**src/rtl/bt_hdr_rx_multi.sv**
```systemverilog
// BR/EDR packet-header receiver: FEC majority vote, de-whitening, HEC check and per-LT_ADDR
// FLOW/ARQN/SEQN tracking. Define BT_HDR_FEC_ERRCNT_EN to enable the fec_errcnt counter.
module bt_hdr_rx_multi #(
  parameter int         NUM_LT   = 8,
  parameter int         FEC_REP  = 3,
  parameter logic [7:0] HEC_POLY = 8'hA7
) (
  input  logic              clk_6M,
  input  logic              rstz,
  input  logic              p_1us,
  input  logic              header_st_p,
  input  logic              rx_abort,
  input  logic              rxbit,
  input  logic              whiten_en,
  input  logic [5:0]        clk_seed,
  input  logic [7:0]        uap,
  input  logic [2:0]        ms_lt_addr,
  output logic              busy,
  output logic              hdr_done_p,
  output logic              hdr_good_p,
  output logic              lt_addressed,
  output logic [2:0]        rx_lt_addr,
  output logic [3:0]        rx_type,
  output logic              rx_is_null,
  output logic              rx_is_poll,
  output logic              rx_is_fhs,
  output logic              rx_seqn,
  output logic [NUM_LT-1:0] flow_vec,
  output logic [NUM_LT-1:0] arqn_vec,
  output logic [NUM_LT-1:0] seqn_vec,
  output logic [NUM_LT-1:0] flow_stop_start_p,
  output logic [7:0]        fec_errcnt
);

  typedef enum logic [1:0] {S_IDLE, S_HDR, S_CHECK} state_t;

  state_t      r_state, w_state_nxt;
  logic [2:0]  r_rep_cnt, r_ones, w_ones_tot;
  logic [4:0]  r_bit_cnt;
  logic [6:0]  r_lfsr;
  logic [7:0]  r_hec;
  logic        r_hec_err;
  logic [9:0]  r_hold;
  logic        w_start, w_sample, w_wrap, w_vote, w_bit, w_exit, w_good;

  logic              r_done_p, r_good_p, r_addr_hit, r_rx_seqn;
  logic              r_is_null, r_is_poll, r_is_fhs;
  logic [2:0]        r_rx_lt;
  logic [3:0]        r_rx_type;
  logic [NUM_LT-1:0] r_flow, r_arqn, r_seqn, r_fss_p;

  // A start pulse in CHECK is ignored; abort always wins.
  assign w_start    = header_st_p && !rx_abort && (r_state != S_CHECK);
  assign w_sample   = (r_state == S_HDR) && p_1us && !header_st_p && !rx_abort;
  assign w_wrap     = w_sample && (r_rep_cnt == 3'(FEC_REP - 1));
  assign w_ones_tot = r_ones + {2'b00, rxbit};
  assign w_vote     = (w_ones_tot > 3'(FEC_REP / 2));
  assign w_bit      = w_vote ^ (whiten_en & r_lfsr[6]);
  assign w_exit     = (r_state == S_CHECK) && p_1us && !rx_abort;
  assign w_good     = !r_hec_err;

  always_ff @(posedge clk_6M or negedge rstz) begin
    // NOTE: sequential state uses non-blocking assignments so every register samples pre-edge values.
    if (!rstz) r_state <= S_IDLE;
    else       r_state <= w_state_nxt;
  end

  always_comb begin
    w_state_nxt = r_state;
    if (rx_abort) begin
      w_state_nxt = S_IDLE;
    end else begin
      case (r_state)
        S_IDLE:  if (header_st_p) w_state_nxt = S_HDR;
        S_HDR:   if (!header_st_p && w_wrap && (r_bit_cnt == 5'd17)) w_state_nxt = S_CHECK;
        S_CHECK: if (p_1us) w_state_nxt = S_IDLE;
        default: w_state_nxt = S_IDLE;
      endcase
    end
  end

  always_ff @(posedge clk_6M or negedge rstz) begin
    if (!rstz) begin
      r_rep_cnt <= '0;
      r_ones    <= '0;
      r_bit_cnt <= '0;
      r_lfsr    <= '0;
      r_hec     <= '0;
      r_hec_err <= 1'b0;
      r_hold    <= '0;
    end else if (w_start) begin
      r_rep_cnt <= '0;
      r_ones    <= '0;
      r_bit_cnt <= '0;
      r_lfsr    <= {1'b1, clk_seed};
      r_hec     <= uap;
      r_hec_err <= 1'b0;
    end else if (w_wrap) begin
      r_rep_cnt <= '0;
      r_ones    <= '0;
      r_bit_cnt <= r_bit_cnt + 5'd1;
      r_lfsr    <= {r_lfsr[5:4], r_lfsr[3] ^ r_lfsr[6], r_lfsr[2:0], r_lfsr[6]};
      if (r_bit_cnt < 5'd10) begin
        r_hold <= {w_bit, r_hold[9:1]};
        r_hec  <= {r_hec[6:0], 1'b0} ^ ((w_bit ^ r_hec[7]) ? HEC_POLY : 8'h00);
      end else begin
        // Received HEC arrives MSB of the remainder first; shift it past r_hec[7].
        r_hec <= {r_hec[6:0], 1'b0};
        if (w_bit != r_hec[7]) r_hec_err <= 1'b1;
      end
    end else if (w_sample) begin
      r_rep_cnt <= r_rep_cnt + 3'd1;
      r_ones    <= w_ones_tot;
    end
  end

  always_ff @(posedge clk_6M or negedge rstz) begin
    if (!rstz) begin
      r_done_p   <= 1'b0;
      r_good_p   <= 1'b0;
      r_addr_hit <= 1'b0;
      r_rx_lt    <= '0;
      r_rx_type  <= '0;
      r_rx_seqn  <= 1'b0;
      r_is_null  <= 1'b0;
      r_is_poll  <= 1'b0;
      r_is_fhs   <= 1'b0;
      r_flow     <= '1;
      r_arqn     <= '0;
      r_seqn     <= '0;
      r_fss_p    <= '0;
    end else begin
      r_done_p <= 1'b0;
      r_good_p <= 1'b0;
      r_fss_p  <= '0;
      if (rx_abort || header_st_p) r_addr_hit <= 1'b0;
      if (w_exit) begin
        r_done_p   <= 1'b1;
        r_good_p   <= w_good;
        r_rx_lt    <= r_hold[2:0];
        r_rx_type  <= r_hold[6:3];
        r_rx_seqn  <= r_hold[9];
        r_is_null  <= (r_hold[6:3] == 4'd0);
        r_is_poll  <= (r_hold[6:3] == 4'd1);
        r_is_fhs   <= (r_hold[6:3] == 4'd2);
        r_addr_hit <= w_good && (r_hold[2:0] == ms_lt_addr);
        for (int i = 0; i < NUM_LT; i++) begin
          if (w_good && (r_hold[2:0] == 3'(i))) begin
            r_flow[i]  <= r_hold[7];
            r_arqn[i]  <= r_hold[8];
            r_seqn[i]  <= r_hold[9];
            r_fss_p[i] <= !r_flow[i] && r_hold[7];
          end
        end
      end
    end
  end

`ifdef BT_HDR_FEC_ERRCNT_EN
  logic       w_corr;
  logic [7:0] r_errcnt;

  assign w_corr = (w_ones_tot != 3'd0) && (w_ones_tot != 3'(FEC_REP));

  always_ff @(posedge clk_6M or negedge rstz) begin
    if (!rstz)                                         r_errcnt <= '0;
    else if (w_start)                                  r_errcnt <= '0;
    else if (w_wrap && w_corr && (r_errcnt != 8'hFF)) r_errcnt <= r_errcnt + 8'd1;
  end

  assign fec_errcnt = r_errcnt;
`else
  assign fec_errcnt = 8'h00;
`endif

  assign busy              = (r_state != S_IDLE);
  assign hdr_done_p        = r_done_p;
  assign hdr_good_p        = r_good_p;
  assign lt_addressed      = r_addr_hit;
  assign rx_lt_addr        = r_rx_lt;
  assign rx_type           = r_rx_type;
  assign rx_seqn           = r_rx_seqn;
  assign rx_is_null        = r_is_null;
  assign rx_is_poll        = r_is_poll;
  assign rx_is_fhs         = r_is_fhs;
  assign flow_vec          = r_flow;
  assign arqn_vec          = r_arqn;
  assign seqn_vec          = r_seqn;
  assign flow_stop_start_p = r_fss_p;

endmodule
```
**config.mk**
```make
export PLATFORM = asap7
export DESIGN_NAME = bt_hdr_rx_multi
export DESIGN_NICKNAME = d
export VERILOG_FILES = /design/src/rtl/bt_hdr_rx_multi.sv
export SDC_FILE = /design/constraint.sdc
export NUM_CORES = 1
export LEC_CHECK = 0
export BUFFER_PORTS_ARGS = -buffer_cell BUFx2_ASAP7_75t_R
export CELL_PAD_IN_SITES_DETAIL_PLACEMENT = 1
export CELL_PAD_IN_SITES_GLOBAL_PLACEMENT = 2
export CORE_MARGIN = 2.5
export CORE_UTILIZATION = 41
export CORNER = BC
export DETAILED_ROUTE_END_ITERATION = 7
export PLACE_DENSITY_LB_ADDON = 0.15
export REMOVE_ABC_BUFFERS = 1
export SLEW_MARGIN = 10
export SYNTH_ARGS = -nofsm -noshare
export SYNTH_HDL_FRONTEND = slang
export SYNTH_SLANG_ARGS = --single-unit
```
**constraint.sdc**
```tcl
# times in ps, capacitances in fF
create_clock -name clk_6M -period 570 [get_ports clk_6M]
set_clock_uncertainty 10 [all_clocks]
set_input_delay 142.5 -clock clk_6M [delete_from_list [all_inputs] [get_ports clk_6M]]
set_output_delay 142.5 -clock clk_6M [all_outputs]
set_load 5 [all_outputs]
```
-- Word-level counts from Yosys, hierarchy flattened
Index checks and enable logic that the tools add are counted.
- bits in registers: 85
- bits of input ports: 24
- output and inout port bits: 55
- add/subtract/negate cells: 3
- order comparisons: 2
- equality and inequality tests: 20
- muxes and demuxes: 36
- bitwise operators: 6
- reductions and logical operators: 58
- operators with widths (cell ; count):
    $mux W8 ; 5
    $logic_and A1 B1 Y1 ; 27
    $mux W3 ; 6
    $mux W1 ; 16
    $reduce_and A2 Y1 ; 8
    $mux W7 ; 2
    $eq A3 B3 Y1 const B ; 4
    $logic_not A1 Y1 ; 11
    $mux W5 ; 2
    $eq A3 B2 Y1 const B ; 3
    $reduce_and A3 Y1 ; 3
    $mux W2 ; 4
    $reduce_bool A2 Y1 ; 4
    $xor A8 B8 Y8 ; 1
    $ne A3 B3 Y1 const B ; 2
    $pmux W2 S3 ; 1
    $add A5 B1 Y5 const B ; 1
    $eq A5 B5 Y1 const B ; 1
    $lt A5 B4 Y1 const B ; 1
    $eq A4 B1 Y1 const B ; 1
    $eq A4 B2 Y1 const B ; 1
    $logic_not A4 Y1 ; 1
    $ne A2 B2 Y1 const B ; 2
    $add A3 B1 Y3 ; 1
    15 further kinds ; 17

-- Depth between registers and ports, before layout
Gate-level depths: netlist (run 1).
- word-level depth: 10
- depth in mapped cells: 8

-- Least setup slack after synthesis (run 1)
OpenSTA, ideal clock, no wires.
- kind: in2reg
- from: input rx_abort
- to: register r_is_fhs, in the netlist rx_is_fhs
- library setup time: 14.8 ps
- arrival time: 286.4 ps
- required time: 545.2 ps
- path slack: 258.8 ps
- stages on the path: 7
- buffers on the path: 2
- cells stage by stage: BUFx2 > NOR2x1 > NAND2x1 > INVx2 > BUFx3 > AND5x1 > AO21x1
- word-level cells in the longest chain between the ends: 2
- RTL lines (what ; RTL line ; RTL):
    start, declared ; 12 ; input logic rx_abort,
    $logic_not A1 Y1 ; 59 ; assign w_exit = (r_state == S_CHECK) && p_1us && !rx_abort;
    $logic_and A1 B1 Y1 ; 59 ;
    named net w_exit ; 44 ; logic w_start, w_sample, w_wrap, w_vote, w_bit, w_exit, w_good;
    end signal, assigned ; 145 ; r_is_fhs <= (r_hold[6:3] == 4'd2);
    end, declared ; 47 ; logic r_is_null, r_is_poll, r_is_fhs;
The timed path passes the listed nets, and every way through them passes these cells.
A chain may end at the register's enable or synchronous reset.

-- Worst setup path in the final report (run 1)
- from: input rx_abort
- to: register r_seqn[3], in the netlist seqn_vec[3]
- word-level cells in the longest chain between the ends: 3
- RTL lines (what ; RTL line ; RTL):
    $logic_not A1 Y1 ; 59 ;
    $logic_and A1 B1 Y1 ; 59 ;
    $reduce_and A2 Y1 (no source line) ; n/a ;
    end signal, assigned by index ; 151 ; r_seqn[i] <= r_hold[9];
    end, declared ; 50 ; logic [NUM_LT-1:0] r_flow, r_arqn, r_seqn, r_fss_p;
Every way passes these cells.

==> impl_metrics.tcl, run 1 <==
set metrics [dict create \
    fmax_mhz 3310 \
    power_leakage_nw 36.1 \
    grt_setup_unrepaired "no" \
    worstHoldStart "seqn_vec[1]" \
    drive_gt1_share_pct 27.9 \
    cpMostUsedCell "NAND2x1" \
    post_cts_resized 0 \
    die_w_um 17.4 \
    timing.rr.start "r_state[1]" \
    first_iter_violations 75 \
    r2r_slack_ps 315 \
    tightest_slew_ps 244 \
    cts_tree "done" \
    fin_ws_ps 267 \
    synth_cell_types 37 \
    seq_power_share_pct 43.7 \
    grt_util_m4_pct 2.31 \
    hold_viol 0 \
    pwr-share-comb_pct 17.7 \
    busiest_layer "M2" \
    grt_pass1_wl_um 2240 \
    ioPinCount 79 \
    setup_viol 0 \
    critPathRequiredTime_ps 594 \
    hold_class "reg -> reg" \
    areaGrowthSynthToFinish_pct 18.0 \
    cp-end-kind "flip-flop" \
    cts.hold.buffers_added 0 \
    slew_viol_final 0 \
    hold_path_end "seqn_vec[1]" \
    drc 0 \
    yosys.area.top_type "DFFASRHQNx1" \
    ys_seq_elements 85 \
    m3_usage_pct 11.7 \
    cap_violations 0 \
    crit_type "in -> reg" \
    clock-root-buffer "BUFx4" \
    pre_cts_ws_ps 222 \
    io_buffers 70 \
    rows 45 \
    use_m2_pct 12.2 \
    swShare_pct 31.7 \
    max_stage_delay_ps 38 \
    synth_top_area_share_pct 51.0 \
    yosysMostFrequentCell "DFFASRHQNx1" \
    dp.cells 659 \
    tns_ps 0 \
    synthCells 435 \
    rr_worst_depth 6 \
    synth_area_um2 63.2 \
    ys.flop_type "DFFASRHQNx1" \
    peakVddDrop_mv 1.63 \
    clkPwrFrac_pct 38.6 \
    synthArstFlopShare_pct 100 \
    first_pass_iters 3 \
    instances_no_fill 675 \
    startpoint_type "input pin" \
    crit_chain "BUFx2 -> NOR2x1 -> NAND2x1 -> INVx2 -> AND3x1 -> NAND2x1 -> OA21x2" \
    routed_wl_um 1420 \
    period_share_pct 53.1 \
    fin_crit_ps 303 \
    grt_overflow 0 \
    maxSlewHeadroom_pct 23.8 \
    cts_inserted_buffers 9 \
    yosys-top-cells-count "DFFASRHQNx1, INVx1, NAND2x1, OA21x2, AND3x1" \
    clk_latency_ps 48 \
    dieArea_um2 303 \
    crit_path_max_fanout 13 \
    initial_core_util_pct 42.0 \
    clk_pin_slew_ps 18 \
    syn_avg_cell_area_um2 0.145 \
    grt_max_degree 66 \
    core_um2 150 \
    p_int_uw 258 \
    p_switching_uw 120 \
    ant_nets 0 \
    synth_area_leaders "DFFASRHQNx1, OA21x2, INVx1" \
    status "completed" \
    die_h_um 17.4 \
    cts_max_level 3 \
    cts_buffer_depth 2 \
    worstPathArrival_ps 326 \
    diodes 0 \
    slowest_stage "NAND2x1" \
    dp_hpwl_um 1090 \
    p_per_area_mw_per_mm2 5070 \
    min_path_cells 1 \
    r2r_end "seqn_vec[3]" \
    grt_pass1_vias 4149 \
    post_drt_wl_per_cell_um 2.10 \
    clkSinkCount 85 \
    ys_warn_count 1 \
    track_usage_pct 5.77 \
    fin_nets 604 \
    synth_seq_area_share_pct 51.0 \
    postCtsSetupRepairBufs 0 \
    dr_total_vias 4411 \
    drt-vias-per-instance 6.53 \
    finalWeightedCongestion 0.510 \
]
-- routing by layer --
metal / routed length [µm] / vias up
M1: - / 1639
M2: 546 / 2514
M3: 695 / 206
M4: 118 / 52
M5: 55 / 0
M6: 0 / 0
M7: 0 / -
-- registers in the layout (all words and copies together), names as in the netlist, 2 cells and up --
name	flops
r_hold	10
arqn_vec	8
flow_stop_start_p	8
flow_vec	8
r_hec	8
seqn_vec	8
r_lfsr	7
r_bit_cnt	5
rx_type	4
r_ones	3
r_rep_cnt	3
rx_lt_addr	3
r_state	2
-- cells by family after synthesis --
family	after synthesis	share of synthesized area [%]
and+or+nand+nor	127	18.4
buffers and inverters	110	9.19
AOI/OAI and AO/OA	103	19.2
DFF	85	51.0
xor gates and xnor gates	8	2.03
other	2	0.138
-- how the worst max path moves through the flow --
stage / start / to / slack, ps
floorplan: header_st_p / r_hold[9] / 267
global placement: rx_abort / seqn_vec[2] / 226
detailed placement: rx_abort / seqn_vec[3] / 222
CTS: r_state[1] / busy / 267
global route: r_state[1] / busy / 262
finish: rx_abort / seqn_vec[3] / 267
-- stage by stage --
stage	power (mW)	hold slack, ps	util, %	instance area, µm²
floorplan	0.219	27.3	-	65.0
global placement	0.235	28.8	48.4	72.8
detailed placement	0.236	29.0	48.4	72.8
CTS	0.380	29.6	49.6	74.6
global route	0.392	29.8	49.6	74.6
finish	0.378	29.1	49.6	74.6
-- power by group through the flow --
stage	Clock, mW	Sequential, mW	Combinational (mW)
after floorplan	0	0.168	0.0508
after global placement	0	0.169	0.0657
after detailed placement	0	0.169	0.0665
after CTS	0.149	0.165	0.0666
after global routing	0.155	0.166	0.0708
final	0.146	0.165	0.0668
-- cell type report --
class | instances | area [µm²]
clock buffers | 16 | 1.79
multi-input cells | 238 | 25.1
inverters | 82 | 3.60
tie cells | 93 | 4.07
repair buffers | 71 | 5.19
well taps | 90 | 2.62
flip-flops and latches | 85 | 32.2
fillers | 1027 | 75.7
-- worst max-delay path, delay by kind of cell --
family | cells | cell delay [ps]
and+or+nand+nor | 4 | 110
buffers and inverters | 2 | 48
AOI/OAI and AO/OA | 1 | 19
-- cell usage in the layout, fill, tap and decap left out, types with 2 or more instances in the layout --
master / n
DFFASRHQNx1: 85
XOR2x2: 6
TIEHIx1: 85
AOI21x1: 11
AOI211x1: 2
AO22x1: 6
AO31x2: 2
AO211x2: 3
AND5x1: 6
OR3x1: 6
INVx1: 81
XNOR2x2: 2
AOI22x1: 2
AND2x2: 16
OAI22x1: 2
OR4x1: 6
AO32x1: 8
NOR2x1: 8
BUFx2: 74
AND3x1: 31
BUFx4: 9
NAND2x1: 39
OA211x2: 3
BUFx8: 2
OA21x2: 38
TIELOx1: 8
AO21x1: 18
AO221x1: 5
AND4x1: 11
Power figures use the tool's default switching activity.
==> inputs of run 2 (changes only) <==
--- a/config.mk
+++ b/config.mk
@@ -5,11 +5,12 @@
 export SDC_FILE = /design/constraint.sdc
 export NUM_CORES = 1
 export LEC_CHECK = 0
+export ABC_AREA = 1
 export BUFFER_PORTS_ARGS = -buffer_cell BUFx2_ASAP7_75t_R
 export CELL_PAD_IN_SITES_DETAIL_PLACEMENT = 1
 export CELL_PAD_IN_SITES_GLOBAL_PLACEMENT = 2
 export CORE_MARGIN = 2.5
-export CORE_UTILIZATION = 41
+export CORE_UTILIZATION = 34
 export CORNER = BC
 export DETAILED_ROUTE_END_ITERATION = 7
 export PLACE_DENSITY_LB_ADDON = 0.15
==> constraint.sdc (replaced) <==
# times in ps, capacitances in fF
create_clock -name clk_6M -period 250 [get_ports clk_6M]
set_clock_uncertainty 10 [all_clocks]
set_input_delay 62.5 -clock clk_6M [delete_from_list [all_inputs] [get_ports clk_6M]]
set_output_delay 62.5 -clock clk_6M [all_outputs]
set_load 5 [all_outputs]
==> impl_metrics.tcl, run 2 <==
set metrics [dict create \
    status "completed" \
    grt_pass1_wl_um 2200 \
    cts_buffer_depth 2 \
    io_buffers 70 \
    synthCells 426 \
    largest_reg_flops 10 \
    crit_chain "NAND2x1 -> BUFx2" \
    clkSinkCount 85 \
    grt_pass1_vias 3948 \
    fin_crit_ps 223 \
    fin_area_um2 74.8 \
    synth_cell_types 34 \
    ys_warn_count 1 \
    max_stage_delay_ps 58 \
    ioPinCount 79 \
    power_leakage_nw 37.5 \
    dpl_cell_area_um2 72.7 \
    r2r_slack_ps 28 \
    track_usage_pct 5.00 \
    dr_wl_m3_um 645 \
    clock-root-buffer "BUFx4" \
    yosysMostFrequentCell "DFFASRHQNx1" \
    m4_length_um 112 \
    ant_nets 0 \
    post_cts_resized 0 \
    diodes 0 \
    dp.cells 675 \
    slowest_stage "DFFASRHQNx1" \
    cp-end-kind "output port" \
    die_h_um 18.4 \
    grt_setup_unrepaired "no" \
    finalWeightedCongestion 0.522 \
    grt_max_degree 30 \
    synth_seq_area_share_pct 52.7 \
    p_per_area_mw_per_mm2 12300 \
    syn_avg_cell_area_um2 0.144 \
    fmax_mhz 4490 \
    ys.flop_type "DFFASRHQNx1" \
    ys_seq_elements 85 \
    crit_path_max_fanout 6 \
    route.layer.m2.wl_um 551 \
    cts_inserted_buffers 9 \
    instances_no_fill 690 \
    initial_core_util_pct 35.4 \
    final.fill_count 1123 \
    regMostFlops "r_hold" \
    cap_violations 0 \
    drive_gt1_share_pct 23.4 \
    slew_viol_final 0 \
    hold_viol 0 \
    synthArstFlopShare_pct 100 \
    synth_area_um2 61.2 \
    drt-vias-per-instance 5.94 \
    yosys-top-cells-count "DFFASRHQNx1, INVx1, NOR2x1, AO21x1, AND3x1" \
    postCtsSetupRepairBufs 0 \
    cts.hold.buffers_added 0 \
    layout_common_cells "DFFASRHQNx1, TIEHIx1, INVx1, BUFx2, NOR2x1" \
    cts_max_level 3 \
    crit_type "reg -> out" \
    critPathRequiredTime_ps 178 \
    clk_latency_ps 48 \
    fin_nets 614 \
    tightest_slew_ps 110 \
    maxSlewHeadroom_pct 65.6 \
    post_drt_wl_per_cell_um 1.98 \
    grt_overflow 0 \
    period_share_pct 89.1 \
    peakVddDrop_mv 4.21 \
    drc 0 \
    first_pass_iters 4 \
    routed_wl_um 1370 \
    die_w_um 18.4 \
    rows 48 \
    core_um2 173 \
    synth_top_area_share_pct 52.7 \
    clk_pin_slew_ps 19 \
    synth_area_leaders "DFFASRHQNx1, NOR2x1, AO21x1" \
    worstPathArrival_ps 150 \
    areaGrowthSynthToFinish_pct 22.3 \
    startpoint_type "flip-flop" \
    dp_hpwl_um 1070 \
    yosys.area.top_type "DFFASRHQNx1" \
    dieArea_um2 339 \
    hold_class "in -> reg" \
    first_iter_violations 70 \
    dr_total_vias 4097 \
    cts_tree "done" \
    setup_viol 0 \
]
run 2: cell count changes after synthesis, moves of 6 or more:
cell     before  now
NOR2x1        8   57
AO21x1       18   47
OA21x2       38    9
NAND2x1      39   18
OAI21x1       1   14
AND2x2       16    7
AND4x1       11    2
AND3x1       31   25
AND5x1        6    0
OR3x1         6    0
run 2: layout make-up:
cell class,count,area (µm²),area share (%)
inverters,88,3.94,5.26
clock buffers,14,1.81,2.42
clock inverters,1,0.321,0.429
well taps,96,2.80,3.74
flip-flops and latches,85,32.2,43.1
tie cells,93,4.07,5.44
multi-input cells,226,22.9,30.6
repair buffers,87,6.77,9.04
run 2: logic make-up after synthesis:
logic type	Yosys count	synth area share, %
compound gates	98	16.9
xor+xnor	9	2.36
buf+inv	113	9.77
flops	85	52.7
other cells	2	0.143
simple gates	119	18.1
run 2: worst paths after layout:
kind | startpoint | end | cells after the start
min reg2reg | r_lfsr[5] | r_lfsr[6] | 1
max in group asynchronous | rstz | r_bit_cnt[4] | 2
max | r_state[1] | busy | 2
max reg2reg | r_ones[1] | r_hec[2] | 8
min | uap[7] | r_hec[7] | 3
min in group asynchronous | rstz | flow_stop_start_p[3] | 1
run 2: per-stage QoR:
step | hold slack [ps] | power (mW) | setup WS [ps] | setup TNS (ps) | util (%)
6_report | 17.0 | 0.922 | 27.3 | 0 | 43.3
5_1_grt | 13.7 | 0.954 | 18.4 | 0 | 43.3
4_1_cts | 14.5 | 0.928 | 25.2 | 0 | 43.3
3_5_place_dp | 30.5 | 0.571 | 3.45 | 0 | 42.1
3_3_place_gp | 31.6 | 0.570 | 5.48 | 0 | 42.1
2_1_floorplan | 26.7 | 0.528 | -12.2 | -43.1 | -
run 2: power by group:
part           switching [mW]  internal, mW  leakage [nW]
Combinational          0.0898        0.0604          26.2
Sequential             0.0174         0.392          9.73
Clock                   0.178         0.184          1.58
run 2: worst max-delay path, delay by kind of cell, from the launching register on:
family,cells,cell delay [ps]
buffers and inverters,1,23
DFF,1,58
and+or+nand+nor,1,21
run 2: routing by layer:
| metal | up-vias | share of wire, % | global-route usage (%) |
|---|---|---|---|
| M1 | 1567 | - | - |
| M2 | 2301 | 40 | 11.0 |
| M3 | 167 | 47 | 9.55 |
| M4 | 62 | 8.2 | 2.20 |
| M5 | 0 | 4.4 | 1.71 |
| M6 | 0 | 0 | 0 |
| M7 | - | 0 | 0 |
==> inputs of run 3 (changes only) <==
--- a/config.mk
+++ b/config.mk
@@ -15,6 +15,7 @@
 export DETAILED_ROUTE_END_ITERATION = 7
 export PLACE_DENSITY_LB_ADDON = 0.15
 export REMOVE_ABC_BUFFERS = 1
+export SETUP_SLACK_MARGIN = 30.0
 export SLEW_MARGIN = 10
 export SYNTH_ARGS = -nofsm -noshare
 export SYNTH_HDL_FRONTEND = slang
==> impl_metrics.tcl, run 3 (synthesis gave the netlist of run 2 again) <==
set metrics [dict create \
    regArea_um2 32.2 \
    rows 48 \
    cts_inserted_buffers 9 \
    hold_viol 0 \
    startpoint_type "flip-flop" \
    largest_reg_flops 10 \
    cts_max_level 3 \
    tns_ps 0 \
    worstPathArrival_ps 244 \
    status "completed" \
    multi_input_area_um2 23.1 \
    setup_viol 0 \
    regMostFlops "r_hold" \
    layout_common_cells "DFFASRHQNx1, TIEHIx1, INVx1, BUFx2, NOR2x1" \
    drc 0 \
    core_um2 173 \
    areaGrowthSynthToFinish_pct 23.8 \
    first_pass_iters 4 \
    fmax_mhz 4560 \
    initial_core_util_pct 35.4 \
    drive_gt1_share_pct 26.1 \
    grt_max_degree 30 \
    m4_length_um 112 \
    period_share_pct 87.6 \
    drt-vias-per-instance 5.95 \
    finalWeightedCongestion 0.522 \
    cts.hold.buffers_added 0 \
    first_iter_violations 79 \
    cts_tree "done" \
    cp-end-kind "flip-flop" \
    grt_setup_unrepaired "yes" \
    tightest_slew_ps 110 \
    diodes 0 \
    final.fill_count 1125 \
    die_w_um 18.4 \
    critPathRequiredTime_ps 275 \
    crit_type "reg -> reg" \
    track_usage_pct 5.01 \
    dr_wl_m3_um 654 \
    maxSlewHeadroom_pct 65.8 \
    fin_nets 622 \
    post_drt_wl_per_cell_um 1.97 \
    grt_pass1_vias 3957 \
    routed_wl_um 1380 \
    route.layer.m2.wl_um 550 \
    power.total_uw 922 \
    cts_buffer_depth 2 \
    dr_total_vias 4151 \
    fin_crit_ps 219 \
    peakVddDrop_mv 4.21 \
    io_buffers 70 \
    clk_pin_slew_ps 19 \
    grt_overflow 0 \
    hold_class "in -> reg" \
    ant_nets 0 \
    cap_violations 0 \
    slew_viol_final 0 \
    dp_hpwl_um 1070 \
    power_leakage_nw 38.9 \
    p_per_area_mw_per_mm2 12200 \
    die_h_um 18.4 \
    clk_latency_ps 48 \
    ioPinCount 79 \
    grt_pass1_wl_um 2200 \
    clkSinkCount 85 \
    clock-root-buffer "BUFx4" \
    dieArea_um2 339 \
    crit_path_max_fanout 4 \
]
==> run 3: changes by cell type in the layout (fill, tap and decap cells not counted), sizes merged <==
cell	change
BUF	+8
==> run 3: through the flow <==
stage	instances	hold WS, ps	setup slack, ps	instance area [µm²]	utilization, %
2_1_floorplan	492	26.7	-12.2	63.1	-
3_3_place_gp	675	31.6	5.48	72.7	42.1
3_5_place_dp	675	30.5	3.45	72.7	42.1
4_1_cts	692	14.5	30.1	75.0	43.4
5_1_grt	698	13.7	22.6	75.7	43.8
6_report	698	17.0	30.9	75.7	43.8
==> run 3: final cells by class <==
| type | count | area share, % |
|---|---|---|
| tap | 96 | 3.70 |
| clock inverter | 1 | 0.423 |
| tie | 93 | 5.37 |
| timing repair buffer | 95 | 9.86 |
| sequential | 85 | 42.5 |
| clock buffer | 14 | 2.39 |
| multi-input combinational | 226 | 30.5 |
| inverter | 88 | 5.26 |
==> run 3: worst max-delay path, stage by stage, from the launching register on <==
cell and delay (ps):
DFFASRHQNx1 51, INVx1 13, AOI21x1 13, NOR2x1 18, AOI21x1 19, NAND2x1 12, BUFx3 16, NAND3x1 9
NAND2x1 15, AOI21x1 13, OAI21x1 9, NAND2x1 8
==> run 3: repair_timing <==
action	CTS	global route
hold endpoints to repair	0	0
setup buffers	2	6
pin swaps	0	4
setup endpoints to repair	5	39
gates resized for setup	0	12
==> run 3: worst paths after layout <==
path,slack [ps],to,startpoint,cells after the start
min reg2reg,31,r_lfsr[6],r_lfsr[5],1
max,31,r_hec[5],r_ones[1],11
max in group asynchronous,140,r_bit_cnt[4],rstz,2
max reg2reg,31,r_hec[5],r_ones[1],11
min,17,r_hec[7],uap[7],3
min in group asynchronous,18,flow_stop_start_p[3],rstz,1
==> run 3: where the power goes <==
group          switching (mW)  internal, mW  total, mW
Clock                   0.178         0.184      0.362
Sequential             0.0174         0.392      0.409
Combinational          0.0903        0.0610      0.151
==> run 3: metal layers <==
| layer | up-vias | GRT usage [%] | share of wire, % |
|---|---|---|---|
| M1 | 1583 | - | - |
| M2 | 2331 | 11.0 | 40 |
| M3 | 172 | 9.57 | 47 |
| M4 | 65 | 2.20 | 8.1 |
| M5 | 0 | 1.71 | 4.4 |
| M6 | 0 | 0 | 0 |
| M7 | - | 0 | 0 |
